`src/rtl/alu_pkg.sv`:
```
// -----------------------------------------------------------------------------
// alu_pkg
// Shared definitions for the RV32I ALU operation decoder:
//   - alu_op_e      : 6-bit ALU operation encoding driven on ALUop_o
//   - OPC_*         : the major opcodes the decoder recognises
//   - F3_* / F7_*   : funct3 / funct7 field values
//   - issue_entry_t : one decoded entry as held in the issue buffer
//   - imm_i / imm_j : sign-extended immediate extraction helpers
// -----------------------------------------------------------------------------
package alu_pkg;

  typedef enum logic [5:0] {
    ALU_NONE = 6'd0,
    ALU_ADD  = 6'd1,
    ALU_SLL  = 6'd2,
    ALU_SLT  = 6'd3,
    ALU_SLTU = 6'd4,
    ALU_XOR  = 6'd5,
    ALU_SRL  = 6'd6,
    ALU_SRA  = 6'd7,
    ALU_OR   = 6'd8,
    ALU_AND  = 6'd9,
    ALU_SUB  = 6'd10,
    ALU_BEQ  = 6'd11,
    ALU_BNE  = 6'd12,
    ALU_BLT  = 6'd13,
    ALU_BGE  = 6'd14,
    ALU_BLTU = 6'd15,
    ALU_BGEU = 6'd16,
    ALU_JAL  = 6'd17
  } alu_op_e;

  // Major opcodes (instr[6:0])
  localparam logic [6:0] OPC_OP     = 7'b0110011;
  localparam logic [6:0] OPC_OP_IMM = 7'b0010011;
  localparam logic [6:0] OPC_BRANCH = 7'b1100011;
  localparam logic [6:0] OPC_JAL    = 7'b1101111;

  // funct3 for OP / OP-IMM
  localparam logic [2:0] F3_ADD_SUB = 3'b000;
  localparam logic [2:0] F3_SLL     = 3'b001;
  localparam logic [2:0] F3_SLT     = 3'b010;
  localparam logic [2:0] F3_SLTU    = 3'b011;
  localparam logic [2:0] F3_XOR     = 3'b100;
  localparam logic [2:0] F3_SRL_SRA = 3'b101;
  localparam logic [2:0] F3_OR      = 3'b110;
  localparam logic [2:0] F3_AND     = 3'b111;

  // funct3 for BRANCH
  localparam logic [2:0] F3_BEQ  = 3'b000;
  localparam logic [2:0] F3_BNE  = 3'b001;
  localparam logic [2:0] F3_BLT  = 3'b100;
  localparam logic [2:0] F3_BGE  = 3'b101;
  localparam logic [2:0] F3_BLTU = 3'b110;
  localparam logic [2:0] F3_BGEU = 3'b111;

  // funct7: base encoding and the alternate (SUB / SRA) encoding
  localparam logic [6:0] F7_BASE = 7'b0000000;
  localparam logic [6:0] F7_ALT  = 7'b0100000;

  typedef struct packed {
    alu_op_e     alu_op;
    logic [31:0] op_a;
    logic [31:0] op_b;
    logic [4:0]  rd;
    logic        is_branch;
    logic        illegal;
  } issue_entry_t;

  function automatic logic [31:0] imm_i(input logic [31:0] instr);
    return {{20{instr[31]}}, instr[31:20]};
  endfunction

  function automatic logic [31:0] imm_j(input logic [31:0] instr);
    return {{12{instr[31]}}, instr[19:12], instr[20], instr[30:21], 1'b0};
  endfunction

endpackage

```
`src/rtl/alu_op_decode.sv`:
```
// -----------------------------------------------------------------------------
// alu_op_decode
// Purely combinational RV32I decode of one instruction into an issue entry.
// Ports:
//   instr_i    [31:0] : instruction word
//   pc_i       [31:0] : PC of the instruction (used for JAL link value)
//   rs1_data_i [31:0] : register-file read value for rs1
//   rs2_data_i [31:0] : register-file read value for rs2
//   entry_o           : decoded entry (ALU op, operands, rd, flags)
// Anything not recognised decodes to ALU_NONE with zero operands, rd=0 and
// illegal=1; the entry is still issued downstream.
// -----------------------------------------------------------------------------
module alu_op_decode (
  input  logic [31:0]           instr_i,
  input  logic [31:0]           pc_i,
  input  logic [31:0]           rs1_data_i,
  input  logic [31:0]           rs2_data_i,
  output alu_pkg::issue_entry_t entry_o
);

  import alu_pkg::*;

  logic [6:0]  opcode;
  logic [2:0]  funct3;
  logic [6:0]  funct7;

  alu_op_e     alu_op;
  logic [31:0] op_a;
  logic [31:0] op_b;
  logic        is_branch;
  logic        illegal;

  assign opcode = instr_i[6:0];
  assign funct3 = instr_i[14:12];
  assign funct7 = instr_i[31:25];

  // NOTE: every signal written here gets a default first, so no path through
  // the case statements can leave one unassigned and infer a latch.
  always_comb begin
    alu_op    = ALU_NONE;
    op_a      = '0;
    op_b      = '0;
    is_branch = 1'b0;

    case (opcode)
      OPC_OP: begin
        op_a = rs1_data_i;
        op_b = rs2_data_i;
        case (funct7)
          F7_BASE: begin
            case (funct3)
              F3_ADD_SUB: alu_op = ALU_ADD;
              F3_SLL:     alu_op = ALU_SLL;
              F3_SLT:     alu_op = ALU_SLT;
              F3_SLTU:    alu_op = ALU_SLTU;
              F3_XOR:     alu_op = ALU_XOR;
              F3_SRL_SRA: alu_op = ALU_SRL;
              F3_OR:      alu_op = ALU_OR;
              F3_AND:     alu_op = ALU_AND;
              default:    alu_op = ALU_NONE;
            endcase
          end
          F7_ALT: begin
            case (funct3)
              F3_ADD_SUB: alu_op = ALU_SUB;
              F3_SRL_SRA: alu_op = ALU_SRA;
              default:    alu_op = ALU_NONE;
            endcase
          end
          default: alu_op = ALU_NONE;
        endcase
      end

      OPC_OP_IMM: begin
        op_a = rs1_data_i;
        op_b = imm_i(instr_i);
        // Only the shift-immediates constrain the upper immediate bits: they
        // carry a 5-bit shamt, so instr[31:25] must be an exact funct7 value
        // (this also rejects instr[25]=1). For the rest it is just immediate.
        case (funct3)
          F3_ADD_SUB: alu_op = ALU_ADD;
          F3_SLT:     alu_op = ALU_SLT;
          F3_SLTU:    alu_op = ALU_SLTU;
          F3_XOR:     alu_op = ALU_XOR;
          F3_OR:      alu_op = ALU_OR;
          F3_AND:     alu_op = ALU_AND;
          F3_SLL:     alu_op = (funct7 == F7_BASE) ? ALU_SLL : ALU_NONE;
          F3_SRL_SRA: begin
            if (funct7 == F7_BASE)     alu_op = ALU_SRL;
            else if (funct7 == F7_ALT) alu_op = ALU_SRA;
            else                       alu_op = ALU_NONE;
          end
          default:    alu_op = ALU_NONE;
        endcase
      end

      OPC_BRANCH: begin
        op_a      = rs1_data_i;
        op_b      = rs2_data_i;
        is_branch = 1'b1;
        case (funct3)
          F3_BEQ:  alu_op = ALU_BEQ;
          F3_BNE:  alu_op = ALU_BNE;
          F3_BLT:  alu_op = ALU_BLT;
          F3_BGE:  alu_op = ALU_BGE;
          F3_BLTU: alu_op = ALU_BLTU;
          F3_BGEU: alu_op = ALU_BGEU;
          default: alu_op = ALU_NONE;
        endcase
      end

      OPC_JAL: begin
        alu_op = ALU_JAL;
        op_a   = pc_i + 32'd4;  // link value, wraps modulo 2^32
        op_b   = imm_j(instr_i);
      end

      default: alu_op = ALU_NONE;
    endcase

    illegal = (alu_op == ALU_NONE);
  end

  // Illegal entries carry nothing but the illegal flag; branches write no rd.
  always_comb begin
    entry_o           = '0;
    entry_o.illegal   = illegal;
    if (!illegal) begin
      entry_o.alu_op    = alu_op;
      entry_o.op_a      = op_a;
      entry_o.op_b      = op_b;
      entry_o.is_branch = is_branch;
      entry_o.rd        = is_branch ? 5'd0 : instr_i[11:7];
    end
  end

endmodule

```
`src/rtl/alu_op_decoder.sv`:
```
// -----------------------------------------------------------------------------
// alu_op_decoder
// Decodes RV32I ALU/branch/JAL instructions and queues the decoded entries in
// an in-order issue buffer of DEPTH entries (1..4).
// Ports:
//   clk_i, rst_ni        : clock (rising edge), async active-low reset
//   instr_valid_i/ready_o: instruction handshake (accept on valid && ready)
//   instr_i, pc_i        : instruction word and its PC
//   rs1_data_i/rs2_data_i: register read values, captured at accept time
//   issue_valid_o/ready_i: issue handshake (pop on valid && ready)
//   ALUop_o, operand_A_o, operand_B_o, rd_o, is_branch_o, illegal_o
//                        : head-of-buffer entry, all zero when empty
// An accepted instruction reaches the issue outputs one cycle later at the
// earliest; there is no combinational bypass around the buffer.
// -----------------------------------------------------------------------------
module alu_op_decoder #(
  parameter int DEPTH = 2
) (
  input  logic        clk_i,
  input  logic        rst_ni,
  input  logic        instr_valid_i,
  output logic        instr_ready_o,
  input  logic [31:0] instr_i,
  input  logic [31:0] pc_i,
  input  logic [31:0] rs1_data_i,
  input  logic [31:0] rs2_data_i,
  output logic        issue_valid_o,
  input  logic        issue_ready_i,
  output logic [5:0]  ALUop_o,
  output logic [31:0] operand_A_o,
  output logic [31:0] operand_B_o,
  output logic [4:0]  rd_o,
  output logic        is_branch_o,
  output logic        illegal_o
);

  import alu_pkg::*;

  localparam int PTR_W = (DEPTH > 1) ? $clog2(DEPTH) : 1;
  localparam int CNT_W = $clog2(DEPTH + 1);

  issue_entry_t     dec_entry;
  issue_entry_t     head_entry;
  issue_entry_t     mem_q [DEPTH];
  issue_entry_t     mem_d [DEPTH];

  logic [PTR_W-1:0] wr_ptr_q, wr_ptr_d;
  logic [PTR_W-1:0] rd_ptr_q, rd_ptr_d;
  logic [CNT_W-1:0] count_q,  count_d;
  logic             push;
  logic             pop;

  // Pointers wrap modulo DEPTH, which need not be a power of two.
  function automatic logic [PTR_W-1:0] ptr_inc(input logic [PTR_W-1:0] ptr);
    return (ptr == PTR_W'(DEPTH - 1)) ? '0 : ptr + PTR_W'(1);
  endfunction

  alu_op_decode u_decode (
    .instr_i    (instr_i),
    .pc_i       (pc_i),
    .rs1_data_i (rs1_data_i),
    .rs2_data_i (rs2_data_i),
    .entry_o    (dec_entry)
  );

  // Accepting while full is allowed when the head leaves in the same cycle.
  assign issue_valid_o = (count_q != '0);
  assign instr_ready_o = (count_q < CNT_W'(DEPTH)) || issue_ready_i;
  assign push          = instr_valid_i && instr_ready_o;
  assign pop           = issue_valid_o && issue_ready_i;

  always_comb begin
    wr_ptr_d = wr_ptr_q;
    rd_ptr_d = rd_ptr_q;
    count_d  = count_q;
    mem_d    = mem_q;

    if (push) begin
      mem_d[wr_ptr_q] = dec_entry;
      wr_ptr_d        = ptr_inc(wr_ptr_q);
    end
    if (pop) begin
      rd_ptr_d = ptr_inc(rd_ptr_q);
    end

    case ({push, pop})
      2'b10:   count_d = count_q + CNT_W'(1);
      2'b01:   count_d = count_q - CNT_W'(1);
      default: count_d = count_q;
    endcase
  end

  // NOTE: sequential state is updated with non-blocking assignments only, so
  // every flop samples the pre-edge values regardless of block ordering.
  always_ff @(posedge clk_i or negedge rst_ni) begin
    if (!rst_ni) begin
      wr_ptr_q <= '0;
      rd_ptr_q <= '0;
      count_q  <= '0;
    end else begin
      wr_ptr_q <= wr_ptr_d;
      rd_ptr_q <= rd_ptr_d;
      count_q  <= count_d;
    end
  end

  // NOTE: the entry storage is deliberately not reset; an empty buffer masks
  // it at the outputs, so stale contents can never be observed.
  always_ff @(posedge clk_i) begin
    mem_q <= mem_d;
  end

  assign head_entry  = issue_valid_o ? mem_q[rd_ptr_q] : '0;

  assign ALUop_o     = head_entry.alu_op;
  assign operand_A_o = head_entry.op_a;
  assign operand_B_o = head_entry.op_b;
  assign rd_o        = head_entry.rd;
  assign is_branch_o = head_entry.is_branch;
  assign illegal_o   = head_entry.illegal;

endmodule

```
`config.mk`:
```
export PLATFORM = asap7
export DESIGN_NAME = alu_op_decoder
export DESIGN_NICKNAME = d
export VERILOG_FILES = /design/src/rtl/alu_pkg.sv /design/src/rtl/alu_op_decode.sv /design/src/rtl/alu_op_decoder.sv
export SDC_FILE = /design/constraint.sdc
export NUM_CORES = 1
export LEC_CHECK = 0
export ABC_AREA = 1
export ABC_CLOCK_PERIOD_IN_PS = 1540
export BUFFER_PORTS_ARGS = -buffer_cell BUFx2_ASAP7_75t_R
export CAP_MARGIN = 20
export CORE_ASPECT_RATIO = 1.75
export CORE_MARGIN = 2
export CORE_UTILIZATION = 40
export CORNER = WC
export DETAILED_ROUTE_END_ITERATION = 10
export PLACE_DENSITY = 0.68
export SYNTH_ARGS = -nofsm -noshare
export SYNTH_HDL_FRONTEND = slang
export SYNTH_SLANG_ARGS = --single-unit
```
`constraint.sdc`:
```
# times in ps, capacitances in fF
create_clock -name clk_i -period 1540 [get_ports clk_i]
set_clock_uncertainty 15 [all_clocks]
set_input_delay 308 -clock clk_i [delete_from_list [all_inputs] [get_ports clk_i]]
set_output_delay 308 -clock clk_i [all_outputs]
set_load 2 [all_outputs]
```
==> flow_summary.yaml, run 1 <==
timing:
  finalCritPeriodShare: 0.575
  slew_violations: 0
  setup_violations: 0
  fin_setup_tns_ps: 0
  timing.fmax_mhz: 1130
  worst_slew_pin_slew_ps: 274
  slew_headroom: 0.144
  rsz0062_at_grt: "no"
  min_period_ps: 886
  hold_violations: 0
floorplan:
  top_level_ports: 211
  die_h_um: 29.8
  coreArea_um2: 371
  die_w_um: 18.7
  die_area_um2: 557
  rows: 94
  initial_core_util: 0.408
power:
  cellLeakagePower_nw: 1930
  power_frac_comb: 0.509
  clockPowerShare: 0.200
  pwr-share-seq: 0.291
  p_per_area_nw_per_um2: 3500
  p_switching_uw: 218
  power.internal_uw: 380
  max-vdd-ir-drop_mv: 1.21
  switching_share: 0.363
clock_network:
  cts_max_path_buffers: 2
  cts_tree: "built"
  worstSkewPairLatency_ps: 115
  clock_sinks: 156
  root_buffer: "BUFx8"
  cts_resized: 0
  cts_setup_buffers: 0
  cts_buffers: 17
  htree_levels: 4
  clk_pin_slew_ps: 19
  cts_hold_buf: 0
worst_setup_path:
  path_class: "reg2out"
  cp.arrival_ps: 563
  cp_max_fo: 34
  required_ps: 1217
  r2r_cells: 6
  worstReg2RegEnd: "mem_q[109]$_DFFE_PP_"
  ff2ff_setup_slack_ps: 927
  r2r_start: "wr_ptr_q$_DFFE_PN0P_"
  cp-start-kind: "flip-flop"
  end_kind: "primary output"
cells_and_area:
  num_antenna_cells: 0
  syn_to_final_growth_pct: 13.0
  final_nets: 1508
  fin_area_um2: 172
  drive_gt1_frac: 0.382
routing:
  vias: 10389
  dr.pass1.iters: 4
  wirelength_mm: 3.46
  wl_per_cell_um: 2.20
  ant_nets: 0
  drt-vias-per-instance: 6.59
  drc: 0
  drtIter0Drc: 190
global_route:
  grt_overflow: 0
  grt_start_max_net_pins: 97
  track_usage: 0.0752
  grt_pass1_vias: 9936
  grt_pass1_wl_mm: 5.32
yosys:
  synthCells: 1248
  ys_types: 38
  synth_seq_cells: 156
  syn_area_um2: 152
  syn_area_per_cell_um2: 0.122
  ys_warn_count: 1
  yosys-top-cells-area: "DFFHQNx1 29%, AOI21x1 9.1%, NOR2x1 8.8%, NAND2x2 7.4%, OA21x2 5.7%"
  seq_area_frac_synth: 0.302
  yosysTopAreaCellShare: 0.292
  synth.largest_area_cell: "DFFHQNx1"
place:
  hpwl_mm: 2.61
  globalplace.congestion: 0.560
  port_buffers: 209
  placed_cell_area_um2: 164
worst_hold_path:
  hp-class: "reg2reg"
  min_path_cells: 3
  hold-path-endpoint: "mem_q[9]$_DFFE_PP_"
  worstHoldStart: "mem_q[9]$_DFFE_PP_"
status:
  status: "finished clean"
job:
  cap_violations: 0
## cell usage after synthesis (all sizes together)
cell type and n:
DFFASRHQN 4, AO22 23, OA211 36, AO221 9, DFFHQN 152, OR3 1
NOR3 6, TIELO 1, INV 161, AND2 35, AO21 68, NAND2 158
OAI22 4, AOI21 118, AND3 18, AOI22 1, NAND3 11, OR2 2
XNOR2 2, AND4 1, OA21 84, XOR2 12, TIEHI 1, OAI21 59
BUF 118, NOR2 163
## state kept, by name (all words and copies together) (netlist names)
signal	cells
mem_q	152
count_q	2
rd_ptr_q	1
wr_ptr_q	1
## cell usage in the layout (no fill, tap or decap), types with 5 or more instances in the layout
cell,instances
BUFx2,218
NOR2x1,152
DFFHQNx1,152
INVx1,148
AOI21x1,118
OA21x2,84
NAND2x1,81
NAND2x2,77
AO21x1,68
OAI21x1,59
OA211x2,36
AND2x2,32
AO22x1,23
AND3x1,18
BUFx16f,16
XOR2x2,12
NOR2x2,11
INVx3,9
NAND3x1,9
AO221x1,9
INVx2,6
NOR3x1,5
## power by group through the flow
stage / sequential (mW) / clock, mW / combinational, mW
6_report: 0.174 / 0.120 / 0.305
5_1_grt: 0.176 / 0.125 / 0.325
4_1_cts: 0.174 / 0.122 / 0.311
3_5_place_dp: 0.178 / 0 / 0.309
3_3_place_gp: 0.177 / 0 / 0.308
2_1_floorplan: 0.177 / 0 / 0.254
## worst max path at each step
stage,start,end,slack [ps],depth (start not counted)
6_report,count_q[1]$_DFFE_PN0P_,operand_B_o[30],654,5
5_1_grt,count_q[1]$_DFFE_PN0P_,rd_o[4],620,5
4_1_cts,count_q[1]$_DFFE_PN0P_,operand_A_o[5],647,5
3_5_place_dp,instr_i[4],mem_q[35]$_DFFE_PP_,573,14
3_3_place_gp,instr_i[4],mem_q[112]$_DFFE_PP_,579,14
2_1_floorplan,instr_i[1],mem_q[6]$_DFFE_PP_,822,12
## critical path: stages, from the launching register on
cell         delay [ps]
DFFASRHQNx1          97
NAND2x1              69
BUFx2               127
OA21x2               64
OA21x2               33
BUFx2                35
## layer usage
metal,GRT usage,part of all wire,wire length (um),vias to the layer above
M5,0.0239,0.039,135,0
M7,0,0,0,-
M3,0.151,0.48,1670,507
M1,-,-,-,4244
M6,0,0,0,0
M4,0.0314,0.10,350,114
M2,0.160,0.38,1310,5524
## per-stage QoR
stage | power [mW] | utilization | instances | setup WS (ps) | hold WS (ps)
5_1_grt | 0.625 | 0.462 | 1577 | 620 | 84.1
3_3_place_gp | 0.485 | 0.441 | 1545 | 579 | 80.8
4_1_cts | 0.607 | 0.462 | 1577 | 647 | 81.5
3_5_place_dp | 0.487 | 0.441 | 1545 | 573 | 80.6
6_report | 0.600 | 0.462 | 1577 | 654 | 80.7
2_1_floorplan | 0.430 | - | 1251 | 822 | 78.9
## logic make-up after synthesis
| kind of cell | Yosys count | share of synthesized area |
|---|---|---|
| and+or+nand+nor | 395 | 0.274 |
| DFF | 156 | 0.302 |
| other | 2 | 0.000577 |
| xor gates and xnor gates | 14 | 0.0148 |
| AOI/OAI and AO/OA | 402 | 0.293 |
| buffers and inverters | 279 | 0.116 |
## final cells by class
class / instances / area, um^2
fill: 1944 / 200
multi-input combinational: 811 / 88.2
sequential: 156 / 45.8
timing repair buffer: 224 / 16.7
inverter: 161 / 7.38
clock buffer: 26 / 7.17
tap: 188 / 5.48
clock inverter: 6 / 0.496
tie: 5 / 0.219
Power figures use the tool's default switching activity.
==> inputs of run 2 (changes only) <==
- ABC_CLOCK_PERIOD_IN_PS: 1540 -> 874
- clock period: 1540 -> 874 ps (I/O delays scaled with it)
==> run 2 against run 1 <==
Wire length is 1.2% higher. Critical path type unchanged. Register-to-register slack worse by 590 ps. Cell count is 0.38% higher. Clock power is 64% higher. Utilization hardly changed. Sequential cell count stayed put. Largest power group unchanged. Worst setup slack worse by 490 ps. Die area stayed put. Sequential share of layout area hardly changed.
==> flow_summary.yaml, run 2 (synthesized netlist as in run 1, its figures left out) <==
routing:
  ant_nets: 0
  drc: 0
  dr.pass1.iters: 4
  drtIter0Drc: 146
  wirelength_mm: 3.51
  drt-vias-per-instance: 6.64
  wl_per_cell_um: 2.21
  vias: 10518
cells_and_area:
  stdcell_count: 1583
  final_nets: 1514
  largestRegisters: "mem_q x152, count_q x2"
  drive_gt1_frac: 0.385
  final_cell_mix: "223 x BUFx2, 152 x NOR2x1, 152 x DFFHQNx1, 148 x INVx1, 118 x AOI21x1"
  fillCellCount: 1944
  largest_reg_flops: 152
  regMostFlops: "mem_q"
  num_antenna_cells: 0
  final_util: 0.461
  mostFrequentLayoutCell: "BUFx2"
  syn_to_final_growth_pct: 12.9
job:
  cap_violations: 0
floorplan:
  die_h_um: 29.8
  coreArea_um2: 371
  rows: 94
  die_w_um: 18.7
  initial_core_util: 0.408
  top_level_ports: 211
  die_area_um2: 557
worst_setup_path:
  cp_cell_sequence: "INVx3 -> BUFx2 -> OA21x2 -> BUFx2"
  critPathLaunch: "rd_ptr_q$_DFFE_PN0P_"
  cp_slowest_stage_delay_ps: 108
  r2r_start: "wr_ptr_q$_DFFE_PN0P_"
  path_class: "reg2out"
  cp_max_fo: 47
  crit_slowest_cell: "DFFASRHQNx1"
  cp_common_cell: "BUFx2"
  required_ps: 684
  cp.arrival_ps: 521
  cp-start-kind: "flip-flop"
  end_kind: "primary output"
timing:
  slew_headroom: 0.186
  slew_violations: 0
  finalCritPeriodShare: 0.813
  hold_violations: 0
  worst_slew_pin_slew_ps: 261
  whs_ps: 38.0
  timing.fmax_mhz: 1410
  min_period_ps: 710
  fin_setup_tns_ps: 0
  setup_violations: 0
  rsz0062_at_grt: "no"
global_route:
  grt_start_max_net_pins: 97
  grt_pass1_wl_mm: 5.38
  grt_overflow: 0
  track_usage: 0.0761
  grt_pass1_vias: 10056
power:
  cellLeakagePower_nw: 1930
  max-vdd-ir-drop_mv: 1.85
  p_per_area_nw_per_um2: 6080
clock_network:
  cts_tree: "built"
  htree_levels: 4
  clock_sinks: 156
  worstSkewPairLatency_ps: 113
  cts_resized: 0
  cts_hold_buf: 0
  cts_buffers: 17
  clk_pin_slew_ps: 19
  root_buffer: "BUFx8"
  cts_max_path_buffers: 2
  cts_setup_buffers: 0
worst_hold_path:
  hp-class: "in2async"
place:
  placedCellCount: 1551
  port_buffers: 209
  hpwl_mm: 2.63
  globalplace.congestion: 0.544
status:
  status: "finished clean"
run 2: layout make-up:
class | count | area [um^2] | share of cell area
Clock buffer | 21 | 6.05 | 0.0353
Clock inverter | 11 | 1.01 | 0.00587
Inverter | 161 | 7.38 | 0.0431
Multi-Input combinational cell | 811 | 88.2 | 0.515
Sequential cell | 156 | 45.8 | 0.268
Tap cell | 188 | 5.48 | 0.0320
Tie cell | 5 | 0.219 | 0.00128
Timing Repair Buffer | 230 | 17.2 | 0.100
run 2: power breakdown:
part	switching [mW]	internal [mW]
Clock	0.0760	0.121
Sequential	0.0175	0.289
Combinational	0.295	0.243
Total	0.388	0.652
run 2: worst max-delay path, delay by kind of cell, from the launching register on:
| family | cells | cell delay, ps |
|---|---|---|
| flops | 1 | 108 |
| compound gates | 1 | 50 |
| buf+inv | 3 | 226 |
run 2: path summary, 6_finish.rpt:
path	depth (start not counted)	slack [ps]	to
setup / recovery	4	164	operand_A_o[5]
setup reg to reg	5	341	mem_q[117]$_DFFE_PP_
hold reg to reg	3	81	mem_q[33]$_DFFE_PP_
max in group asynchronous	1	780	count_q[0]$_DFFE_PN0P_
hold / removal	1	38	wr_ptr_q$_DFFE_PN0P_
min in group clk_i	3	81	mem_q[33]$_DFFE_PP_
run 2: through the flow:
step / area (um^2) / worst slack [ps] / power [mW]
after floorplan: 152 / 289 / 0.757
after global placement: 164 / 177 / 0.853
after detailed placement: 164 / 171 / 0.857
after CTS: 171 / 156 / 1.05
after global routing: 171 / 138 / 1.09
final: 171 / 164 / 1.04
run 2: metal layers:
metal / routed length, um / global-route usage
M2: 1290 / 0.157
M3: 1710 / 0.157
M4: 369 / 0.0307
M5: 136 / 0.0252
M6: 0 / 0
M7: 0 / 0
